===== src/rtl/fetch_ctrl.sv =====
// fetch_ctrl -- instruction-fetch sequencer between the PC register, the
// instruction memory and the IF/ID order register.
//
// Optional feature: define FETCH_TIMEOUT_EN to build the fetch watchdog.
// Without it fetch_timeout is tied low and no counter exists.
//
// Ports
//   clk, rst                         clock, asynchronous active-high reset
//   pc_cur, plus_four                current PC and PC+4 from the datapath
//   redirect_valid, redirect_target  taken branch/jump from EX
//   stall                            hazard unit holds IF/ID
//   imem_req, imem_addr              memory request (combinational)
//   imem_ack, imem_rdata             memory acknowledge and instruction
//   pc_in_data, pc_we                next PC and write strobe (combinational)
//   order_data, order_pc, order_valid  registered instruction to ID
//   fetch_timeout                    sticky watchdog flag (registered)
module fetch_ctrl #(
  parameter logic [31:0] RESET_PC       = 32'h0000_0000,
  parameter int unsigned TIMEOUT_CYCLES = 255
) (
  input  logic        clk,
  input  logic        rst,
  input  logic [31:0] pc_cur,
  input  logic [31:0] plus_four,
  input  logic        redirect_valid,
  input  logic [31:0] redirect_target,
  input  logic        stall,
  output logic        imem_req,
  output logic [31:0] imem_addr,
  input  logic        imem_ack,
  input  logic [31:0] imem_rdata,
  output logic [31:0] pc_in_data,
  output logic        pc_we,
  output logic [31:0] order_data,
  output logic [31:0] order_pc,
  output logic        order_valid,
  output logic        fetch_timeout
);

  localparam int unsigned XLEN = 32;
  localparam logic [XLEN-1:0] NOP_INSN = 32'h0000_0013;

  typedef enum logic [1:0] {
    IDLE  = 2'd0,
    FETCH = 2'd1,
    HOLD  = 2'd2
  } state_t;

  state_t          state;
  logic            pend_valid;
  logic [XLEN-1:0] pend_target;

  // The PC register itself resets to RESET_PC; this block never writes it
  // during IDLE, so the parameter only documents the expected reset PC.
  logic unused_params;
  assign unused_params = ^{RESET_PC, 32'(TIMEOUT_CYCLES)};

  // Memory request and PC update strobes
  always_comb begin
    imem_req   = 1'b0;
    imem_addr  = pc_cur;
    pc_we      = 1'b0;
    pc_in_data = plus_four;
    if (!rst) begin
      unique case (state)
        FETCH: begin
          imem_req = 1'b1;
          if (imem_ack) begin
            pc_we = 1'b1;
            // A live redirect beats one latched while the request was out
            if (redirect_valid)  pc_in_data = redirect_target;
            else if (pend_valid) pc_in_data = pend_target;
          end
        end
        HOLD: begin
          if (redirect_valid) begin
            pc_we      = 1'b1;
            pc_in_data = redirect_target;
          end
        end
        default: ;
      endcase
    end
  end

  // State, pending redirect and order register
  always_ff @(posedge clk or posedge rst) begin
    if (rst) begin
      state       <= IDLE;
      pend_valid  <= 1'b0;
      pend_target <= '0;
      order_valid <= 1'b0;
      order_data  <= NOP_INSN;
      order_pc    <= '0;
    end else begin
      unique case (state)
        IDLE: state <= FETCH;
        FETCH: begin
          if (imem_ack) begin
            if (redirect_valid || pend_valid) begin
              // Wrong-path instruction: drop it, refetch from the target
              order_valid <= 1'b0;
              pend_valid  <= 1'b0;
            end else begin
              order_valid <= 1'b1;
              order_data  <= imem_rdata;
              order_pc    <= pc_cur;
              state       <= stall ? HOLD : FETCH;
            end
          end else if (redirect_valid) begin
            // Request stays outstanding; remember where to go once it lands
            pend_valid  <= 1'b1;
            pend_target <= redirect_target;
            order_valid <= 1'b0;
          end else if (!stall) begin
            order_valid <= 1'b0;
          end
        end
        HOLD: begin
          if (redirect_valid) begin
            order_valid <= 1'b0;
            state       <= FETCH;
          end else if (!stall) begin
            state <= FETCH;
          end
        end
        default: state <= IDLE;
      endcase
    end
  end

`ifdef FETCH_TIMEOUT_EN
  localparam int unsigned CNT_W = $clog2(TIMEOUT_CYCLES + 1);

  logic [CNT_W-1:0] wd_cnt;

  // Watchdog: counts unacknowledged fetch cycles, flag is sticky until rst
  always_ff @(posedge clk or posedge rst) begin
    if (rst) begin
      wd_cnt        <= '0;
      fetch_timeout <= 1'b0;
    end else if (state == FETCH) begin
      if (imem_ack) begin
        wd_cnt <= '0;
      end else begin
        if (wd_cnt != CNT_W'(TIMEOUT_CYCLES)) wd_cnt <= wd_cnt + CNT_W'(1);
        if (wd_cnt >= CNT_W'(TIMEOUT_CYCLES - 1)) fetch_timeout <= 1'b1;
      end
    end
  end
`else
  assign fetch_timeout = 1'b0;
`endif

endmodule


===== config.mk =====
export PLATFORM = asap7
export DESIGN_NAME = fetch_ctrl
export DESIGN_NICKNAME = d
export VERILOG_FILES = /design/src/rtl/fetch_ctrl.sv
export SDC_FILE = /design/constraint.sdc
export NUM_CORES = 1
export LEC_CHECK = 0
export BUFFER_PORTS_ARGS = -buffer_cell BUFx4_ASAP7_75t_R
export CAP_MARGIN = 0
export CORE_MARGIN = 0.75
export CORE_UTILIZATION = 50
export CORNER = WC
export DETAILED_ROUTE_END_ITERATION = 8
export MAX_ROUTING_LAYER = M5
export PLACE_DENSITY_LB_ADDON = 0.15
export RECOVER_POWER = 50
export SLEW_MARGIN = 20
export SYNTH_ARGS = -nofsm -noshare
export SYNTH_HDL_FRONTEND = slang
export SYNTH_SLANG_ARGS = --single-unit
export TNS_END_PERCENT = 10

===== constraint.sdc =====
# times in ps, capacitances in fF
create_clock -name clk -period 970 [get_ports clk]
set_input_delay 97 -clock clk [delete_from_list [all_inputs] [get_ports clk]]
set_output_delay 97 -clock clk [all_outputs]
set_load 0.5 [all_outputs]

==> metrics.md, run 1 <==
| Metric | Value |
|---|---|
| Worst skew pair latency | 94 ps |
| Largest fanout on the critical path | 23 |
| PortBufs | ~260 |
| Post-place setup slack | between 300 and 400 ps |
| # H-tree levels | 3 |
| Synth warnings | 1 |
| Count of final setup violators | 0 |
| Multi-input logic area | around 31 sq um |
| Final net count | 1042 |
| Placed Area | between 100 and 150 sq um |
| VDD IR max | ~960 uV |
| Setup TNS | 0 ps |
| Syn Inst Count | slightly above 600 |
| Hold Vio Cnt, Final | 0 |
| Final instance area | between 100 and 150 sq um |
| Worst Path Buf+Inv | 3 |
| Crit. End Element | primary output |
| Vias in the first global route | 6401 |
| Syn Area/Cell | ~0.13 sq um |
| Status | finished, final reports clean |
| CTS tree | done |
| Dpl hpwl | between 1000 and 1500 um |
| CP peak stage delay | about 130 ps |
| WHS Path Cells | 2 |
| Largest net degree at the start of global routing | 90 |
| Clk Tree Root Cell | BUFx4 |
| Startpoint Class | flop |
| Final GP Congestion | approximately 0.66 |
| Drt drc | 0 |
| Setup Skew | approximately 5.4 ps |
| Final Routed Wirelength | approximately 1900 um |
| Distinct cells, synth | 22 |
| WL per Instance | 1.86 um |
| Slew headroom | between 10 and 15% |
| Slowest CP cell | DFFASRHQNx1 |
| Vias/cell | 6.47 |
| # diodes | 0 |
| Overflow after GRT | 0 |
| Layout Area Growth over Synthesis | 35.1% |
| Non-filler cells in the finished layout | between 1000 and 1500 |
| Setup Crit Path Kind | reg -> out |
| Layout cell share with drive strength beyond 1 | a little over two fifths |
| Period utilisation layout | 72.4% |
| Setup bufs post-CTS | 0 |
| FF-to-FF Start | state[1] |
| Cell Area, Synth | between 80 and 90 sq um |
| Crit path DAT | a little over 600 ps |
| Hold_sp | imem_rdata[12] |
| Clock slew at reported path FFs | 43 ps |
| Die H | approximately 14 um |
| IO Pins | about 270 |
| Cell count after placement | just under 1000 |
| Clock buffer depth | 2 |
| Total GRT Usage | 14.6% |
| Sequential Area | between 30 and 40 sq um |
| Hold_buf cts | 0 |
| Total power draw | approximately 0.33 mW |
| RSZ-0062 raised after global routing | false |
| Sequential-to-total area share from yosys stat | 45.8% |
| Cell Chain, Critical Path | INVx1 > AND3x1 > BUFx2 > AO21x1 > AO32x1 > BUFx4 |
| Via Count | about 6500 |
| Fmax | about 1.4 GHz |
| Largest delay contributor family on the critical path | buffers and inverters |
| Critical register-to-register path endpoint | order_data[26] |
| Cts repair resizes | 0 |
| Pre-antenna DRT Iters | 4 |
| First-pass GRT wire length | 3040 um |
| Num rows | 47 |
| Worst Tran Pin Value | 279 ps |
| Core box area | 163 sq um |
| Die ar. | slightly above 200 sq um |
| HP Class | in -> reg |
| Tmin final | about 700 ps |
| #FFs+latches synth | 100 |
| Final setup margin | about 270 ps |
| Die width | 14.4 um |
| Final Max Slew Viols | 0 |
| Leakage | roughly 1100 nW |
| Worst Hold End | order_data[12] |
| R2r setup slk | 448 ps |
| Clock sink count | 100 |
| Required time of the critical path | around 870 ps |
| R2r worst-path depth | 7 |
| Power Density | just under 3000 mW/mm^2 |
| Antenna Nets Post-Route | 0 |
| Total clock buffers created by CTS | 9 |
| Initial core utilization | roughly half |
| DRT iter0 DRCs | 123 |
| Max Cap Viol | 0 |
| Layout fillers | between 800 and 900 |
==> area by class of cell <==
type	instances	area share, %
Clock buffer	14	1.38
Clock inverter	2	0.170
Inverter	104	4.07
Multi-Input combinational cell	311	27.9
Sequential cell	100	33.9
Tap cell	94	2.45
Tie cell	101	3.95
Timing Repair Buffer	282	26.1
==> synthesized netlist by cell type, drive strengths merged <==
cell,count,area share (%)
BUF,106,11
INV,104,5.5
DFFASRHQN,100,46
OA21,100,12
NAND2,98,10
AO21,33,3.5
AO22,32,5.1
AO32,32,4.5
AND3,4,0.42
NOR2,3,0.32
AOI21,2,0.28
OR5,2,0.28
OA33,1,0.18
OAI21,1,0.14
OR2,1,0.11
OR3,1,0.11
OR4,1,0.12
TIEHI,1,0.053
TIELO,1,0.053
==> flip-flops by register name, indices dropped and copies added (netlist names) <==
register / flops
order_data: 32
order_pc: 32
pend_target: 32
state: 2
order_valid: 1
pend_valid: 1
==> power breakdown <==
group          leakage, nW  switching, mW  internal, mW  total [mW]
Combinational          813         0.0459        0.0878       0.135
Clock                 29.3         0.0305        0.0232      0.0537
Sequential             268         0.0177         0.124       0.142
==> how the worst max path moves through the flow <==
stage | to | slack, ps | startpoint | cells past startpoint
after floorplan | pc_we | 161 | rst | 2
after global placement | pend_target[12] | 388 | redirect_valid | 6
after detailed placement | pc_in_data[20] | 380 | redirect_valid | 6
after CTS | pc_in_data[6] | 283 | state[0] | 6
after global routing | pc_in_data[6] | 244 | state[0] | 6
final | pc_in_data[4] | 268 | state[0] | 6
==> cell usage in the layout (no fill, tap or decap), drive strengths merged <==
master / Yosys / routed
NOR2: 3 / 3
TIELO: 1 / 1
OR5: 2 / 2
OR4: 1 / 1
OR3: 1 / 1
OR2: 1 / 1
DFFASRHQN: 100 / 100
AO21: 33 / 33
AND3: 4 / 4
OA21: 100 / 100
AO32: 32 / 32
OAI21: 1 / 1
TIEHI: 1 / 100
INV: 104 / 106
NAND2: 98 / 98
AO22: 32 / 32
AOI21: 2 / 2
BUF: 106 / 296
OA33: 1 / 1
==> metrics by stage <==
stage / utilization [%] / hold WS (ps)
CTS: 67.7 / 35.6
detailed placement: 66.6 / 102
finish: 68.5 / 39.3
global route: 68.5 / 30.5
floorplan: - / 94.7
global placement: 66.4 / 99.5
==> cells by family (layout without fill, tap and decap cells) <==
kind of cell | Yosys count | in the layout | synth area share, %
AND/OR/NAND/NOR | 110 | 110 | 11.7
AO/OA/AOI/OAI | 201 | 201 | 26.0
buffers and inverters | 210 | 402 | 16.4
other | 2 | 101 | 0.106
flip-flops | 100 | 100 | 45.8
==> metal layers <==
layer | part of all wire, % | routed length, um | track usage (%) | up-vias
M1 | - | - | - | 2444
M2 | 35 | 654 | 23.9 | 3418
M3 | 47 | 880 | 21.4 | 495
M4 | 10 | 187 | 3.96 | 167
M5 | 8.3 | 155 | 6.03 | 0
M6 | 0 | 0 | - | 0
M7 | 0 | 0 | - | -
Note: power is estimated with default switching activity, not from simulation.
==> inputs of run 2 (changes only) <==
==> constraint.sdc (replaced) <==
# times in ps, capacitances in fF
create_clock -name clk -period 675 [get_ports clk]
set_input_delay 67.5 -clock clk [delete_from_list [all_inputs] [get_ports clk]]
set_output_delay 67.5 -clock clk [all_outputs]
set_load 0.5 [all_outputs]
==> run 2 against run 1 <==
Clock-buffer cell count decreased by 1. Non-clock buffer count decreased by 6. Die area unchanged. Register-to-register slack got worse by 250 ps. Clock skew increased by 0.063 ps. Largest power group unchanged. Total power increased by 43%. Via count decreased by 0.17%. Worst setup slack got worse by 220 ps. Global-route usage increased by 0.087 points. Sequential power increased by 44%. Cell count decreased by 0.69%. The run now ends with slew limit unresolved. Critical path type unchanged. Sequential share of layout area increased by 0.12 points.
==> metrics.md, run 2 (synthesis results as in run 1) <==
| Metric | Value |
|---|---|
| # H-tree levels | 3 |
| Cts repair resizes | 0 |
| Crit path DAT | about 560 ps |
| IO Pins | between 200 and 300 |
| Failing checks | slew limit |
| Pre-antenna DRT Iters | 4 |
| Layout cell share with drive strength beyond 1 | 43.6% |
| Status | finished, violations left |
| VDD IR max | 1450 uV |
| Vias/cell | 6.51 |
| Core box area | 163 sq um |
| Die width | approximately 14 um |
| Setup Skew | 5.44 ps |
| RSZ-0062 raised after global routing | false |
| Regs by FF count | order_data x32, order_pc x32, pend_target x32 |
| Final setup margin | around 44 ps |
| Period utilisation layout | between 90% and 100% |
| Clock buffer depth | 2 |
| Hold_buf cts | 0 |
| Max Cap Viol | 0 |
| Clock sink count | 100 |
| Fmax | 1.58 GHz |
| Slew headroom | -76.9% |
| Initial core utilization | 50.7% |
| Final Routed Wirelength | between 1500 and 2000 um |
| Leakage | around 1100 nW |
| Vias in the first global route | roughly 6500 |
| Largest fanout on the critical path | 22 |
| Layout Area Growth over Synthesis | 34.6% |
| Setup TNS | 0 ps |
| Commonest non-fill, non-tap cell in the layout | BUFx4 |
| Clock slew at reported path FFs | approximately 43 ps |
| Dpl hpwl | 1440 um |
| Layout fillers | 900 |
| HP Class | in -> reg |
| Total GRT Usage | between 10% and 20% |
| Total clock buffers created by CTS | 9 |
| Final net count | a little over 1000 |
| Via Count | between 6000 and 7000 |
| Num rows | 47 |
| Final Max Slew Viols | around 110 |
| Die ar. | 206 sq um |
| # diodes | 0 |
| Count of final setup violators | 0 |
| DRT iter0 DRCs | ~190 |
| Largest net degree at the start of global routing | slightly above 90 |
| FF-to-FF Start | state[1] |
| PortBufs | roughly 260 |
| Worst Tran Pin Value | 566 ps |
| Commonest cells after routing, fill and taps aside | BUFx4, INVx1, OA21x2, DFFASRHQNx1, TIEHIx1 |
| Crit path from | state[0] |
| Antenna Nets Post-Route | 0 |
| Setup bufs post-CTS | 0 |
| Overflow after GRT | 0 |
| Drt drc | 0 |
| Required time of the critical path | 608 ps |
| Hold Vio Cnt, Final | 0 |
| Core Util, Final | just under 70% |
| WL per Instance | about 1.9 um |
| Crit. End Element | primary output |
| Clk Tree Root Cell | BUFx4 |
| CTS tree | done |
| Final GP Congestion | approximately 0.6 |
| Startpoint Class | flop |
| Tmin final | roughly 630 ps |
| First-pass GRT wire length | between 3000 and 4000 um |
| Post-place setup slack | 157 ps |
| Die H | around 14 um |
| Worst skew pair latency | about 95 ps |
| Setup Crit Path Kind | reg -> out |
| Power Density | roughly 4200 mW/mm^2 |
| Hold_sp | imem_rdata[13] |
run 2: cell types whose count changed in the layout (fill, tap and decap cells not counted), sizes merged:
| cell | change |
|---|---|
| BUF | -7 |
run 2: worst paths after layout:
check	end	slack, ps	cells past startpoint
setup / recovery	pc_in_data[5]	44	6
hold / removal	order_data[13]	9	2
setup reg to reg	order_pc[17]	196	7
hold reg to reg	pend_target[29]	102	2
max in group asynchronous	order_data[1]	69	3
min in group asynchronous	pend_target[29]	139	2
run 2: final cells by class:
class                   count  area, sq um  area share [%]
flip-flops and latches    100         37.9            34.0
multi-input cells         311         31.2            28.0
repair buffers            276         28.8            25.9
inverters                 104         4.58            4.11
tie cells                 101         4.42            3.97
well taps                  94         2.74            2.46
clock buffers              13         1.47            1.32
clock inverters             2        0.204           0.183
run 2: per-layer routing:
metal  share of wire [%]  GRT usage, %  vias up  wire, um
M1                     -             -     2431         -
M2                    36          25.0     3428       687
M3                    46          21.0      489       864
M4                   8.9          3.33      165       167
M5                   8.7          6.41        0       164
M6                     0             -        0         0
M7                     0             -        -         0
run 2: worst max-delay path, stage by stage, from the launching register on:
cell and delay (ps):
DFFASRHQNx1 137, INVx2 33, AND3x1 100, BUFx5 85, AO21x1 35, AO32x1 36, BUFx4 36
run 2: per-stage QoR:
step	cell area [sq um]	power [mW]	std cells	hold WS, ps
CTS	110	0.473	997	5.43
global placement	108	0.394	980	99.8
floorplan	87.1	0.320	722	80.2
global route	111	0.492	1001	0.602
finish	111	0.473	1001	9.48
detailed placement	109	0.398	982	102
run 2: report_power, final:
group	internal (mW)	leakage [nW]	switching [mW]
clock network	0.0323	28.8	0.0438
logic	0.126	811	0.0661
registers	0.178	268	0.0256
==> inputs of run 3 (changes only) <==
--- a/config.mk
+++ b/config.mk
@@ -6,13 +6,13 @@
 export NUM_CORES = 1
 export LEC_CHECK = 0
 export BUFFER_PORTS_ARGS = -buffer_cell BUFx4_ASAP7_75t_R
-export CAP_MARGIN = 0
+export CAP_MARGIN = 10
 export CORE_MARGIN = 0.75
 export CORE_UTILIZATION = 50
 export CORNER = WC
 export DETAILED_ROUTE_END_ITERATION = 8
 export MAX_ROUTING_LAYER = M5
-export PLACE_DENSITY_LB_ADDON = 0.15
+export PLACE_DENSITY = 0.82
 export RECOVER_POWER = 50
 export SLEW_MARGIN = 20
 export SYNTH_ARGS = -nofsm -noshare
==> run 3 against run 2 <==
The run still ends with slew limit unresolved. Critical path depth is the same. Design area is essentially flat. Wire length shrank 3.0%. Combinational power is essentially flat. Worst setup slack lost 2.3 ps. Cell count grew 0.80%. Flip-flop and latch count is the same. Utilization shrank 0.054 points. Die area is the same. Largest power group unchanged. Via count shrank 1.5%. Sequential share of layout area is essentially flat.
==> metrics.md, run 3 (synthesis results as in run 1) <==
| Metric | Value |
|---|---|
| Total clock buffers created by CTS | 9 |
| Setup Crit Path Kind | reg -> out |
| Power Density | roughly 4200 mW/mm^2 |
| Setup Skew | ~6.9 ps |
| Worst skew pair latency | 97 ps |
| Startpoint Class | flop |
| RSZ-0062 raised after global routing | false |
| Leakage | between 1000 and 1500 nW |
| Clk Tree Root Cell | BUFx4 |
| Die ar. | roughly 210 sq um |
| Total GRT Usage | 14.1% |
| Cts repair resizes | 0 |
| Layout Area Growth over Synthesis | 34.5% |
| CTS tree | done |
| # diodes | 0 |
| Required time of the critical path | ~610 ps |
| Initial core utilization | slightly above 50% |
| Final Max Slew Viols | 49 |
| Hold Vio Cnt, Final | 0 |
| Regs by FF count | order_data x32, order_pc x32, pend_target x32 |
| Commonest non-fill, non-tap cell in the layout | BUFx4 |
| Clock slew at reported path FFs | around 43 ps |
| Tmin final | between 600 and 700 ps |
| M4 Use GR | 3.82% |
| Die width | 14.4 um |
| Via Count | ~6400 |
| First-pass GRT wire length | between 2000 and 3000 um |
| VDD IR max | approximately 1400 uV |
| Layout cell share with drive strength beyond 1 | 44.2% |
| Max Cap Viol | 0 |
| Clock buffer depth | 2 |
| Final net count | between 1000 and 1500 |
| Worst Tran Pin Value | 336 ps |
| PortBufs | approximately 260 |
| Most Crowded Layer GR | M2 |
| Core box area | 163 sq um |
| Crit. End Element | primary output |
| Count of final setup violators | 0 |
| HP Class | in -> reg |
| Final setup margin | 41.5 ps |
| Slew headroom | -4.93% |
| Largest net degree at the start of global routing | between 60 and 70 |
| Vias/cell | around 6.4 |
| Overflow after GRT | 0 |
| Die H | around 14 um |
| Setup TNS | 0 ps |
| M2 Use GR | between 20% and 30% |
| # H-tree levels | 3 |
| Antenna Nets Post-Route | 0 |
| Period utilisation layout | 93.9% |
| Final Routed Wirelength | between 1500 and 2000 um |
| Largest fanout on the critical path | 22 |
| Pre-antenna DRT Iters | 4 |
| Global-route track usage on M3 | 21.2% |
| Drt drc | 0 |
| Commonest cells after routing, fill and taps aside | BUFx4, INVx1, OA21x2, DFFASRHQNx1, TIEHIx1 |
| Fmax | approximately 1.6 GHz |
| Vias in the first global route | 6224 |
| WL per Instance | 1.81 um |
| Failing checks | slew limit |
| IO Pins | ~270 |
| DRT iter0 DRCs | approximately 180 |
| WHS | 9.67 ps |
| Num rows | 47 |
| Final GP Congestion | approximately 0.61 |
| Crit path DAT | ~570 ps |
| Status | finished, violations left |
| Post-place setup slack | between 150 and 200 ps |
| Dpl hpwl | approximately 1400 um |
| Clock sink count | 100 |
## run 3: cell count changes in the layout (fill, tap and decap cells not counted)
cell	change
BUFx6f	+1
INVx3	+1
INVx1	-1
INVx5	+3
BUFx3	+4
BUFx16f	-2
BUFx2	+7
BUFx5	-3
BUFx10	-3
BUFx4f	+1
INVx6	-1
BUFx8	+1
## run 3: worst paths after layout
kind | depth (start not counted) | startpoint | slack (ps) | to
max in group asynchronous | 3 | rst | 324 | order_data[0]
setup reg to reg | 5 | state[1] | 188 | order_data[20]
setup / recovery | 6 | state[0] | 41 | pc_in_data[3]
min in group asynchronous | 2 | rst | 25 | state[0]
hold / removal | 2 | imem_rdata[16] | 10 | order_data[16]
hold reg to reg | 1 | pend_valid | 99 | pend_valid
## run 3: area by class of cell
class | count | area [sq um]
Inverter | 104 | 4.62
Tap cell | 94 | 2.74
Sequential cell | 100 | 37.9
Clock inverter | 4 | 0.379
Timing Repair Buffer | 283 | 28.6
Clock buffer | 12 | 1.37
Multi-Input combinational cell | 311 | 31.2
Tie cell | 101 | 4.42
Fill cell | 889 | 51.8
## run 3: stage by stage
step | power (mW) | utilization, % | std cells | cell area (sq um)
after floorplan | 0.320 | - | 722 | 87.1
after global placement | 0.395 | 66.6 | 981 | 109
after detailed placement | 0.397 | 66.6 | 981 | 109
after CTS | 0.473 | 67.6 | 997 | 110
after global routing | 0.490 | 68.2 | 1009 | 111
final | 0.471 | 68.2 | 1009 | 111
## run 3: critical path: stages, from the launching register on
cell and delay, ps:
DFFASRHQNx1 136, INVx2 31, AND3x1 100, BUFx3 84
AO21x1 39, AO32x1 36, BUFx4 36
## run 3: report_power, final
| group | internal [mW] | switching [mW] | total (mW) |
|---|---|---|---|
| registers | 0.178 | 0.0259 | 0.204 |
| clock network | 0.0315 | 0.0454 | 0.0769 |
| logic | 0.125 | 0.0649 | 0.190 |
## run 3: per-layer routing
| layer | share of wire [%] | vias up | wire, um |
|---|---|---|---|
| M6 | 0 | 0 | 0 |
| M7 | 0 | - | 0 |
| M2 | 33 | 3334 | 604 |
| M1 | - | 2446 | - |
| M5 | 9.1 | 0 | 167 |
| M3 | 48 | 455 | 880 |
| M4 | 9.6 | 180 | 175 |
## run 3: timing repair
action,CTS,global route
setup buffers,0,0
endpoints found under the hold margin,0,10
hold buffers,0,10
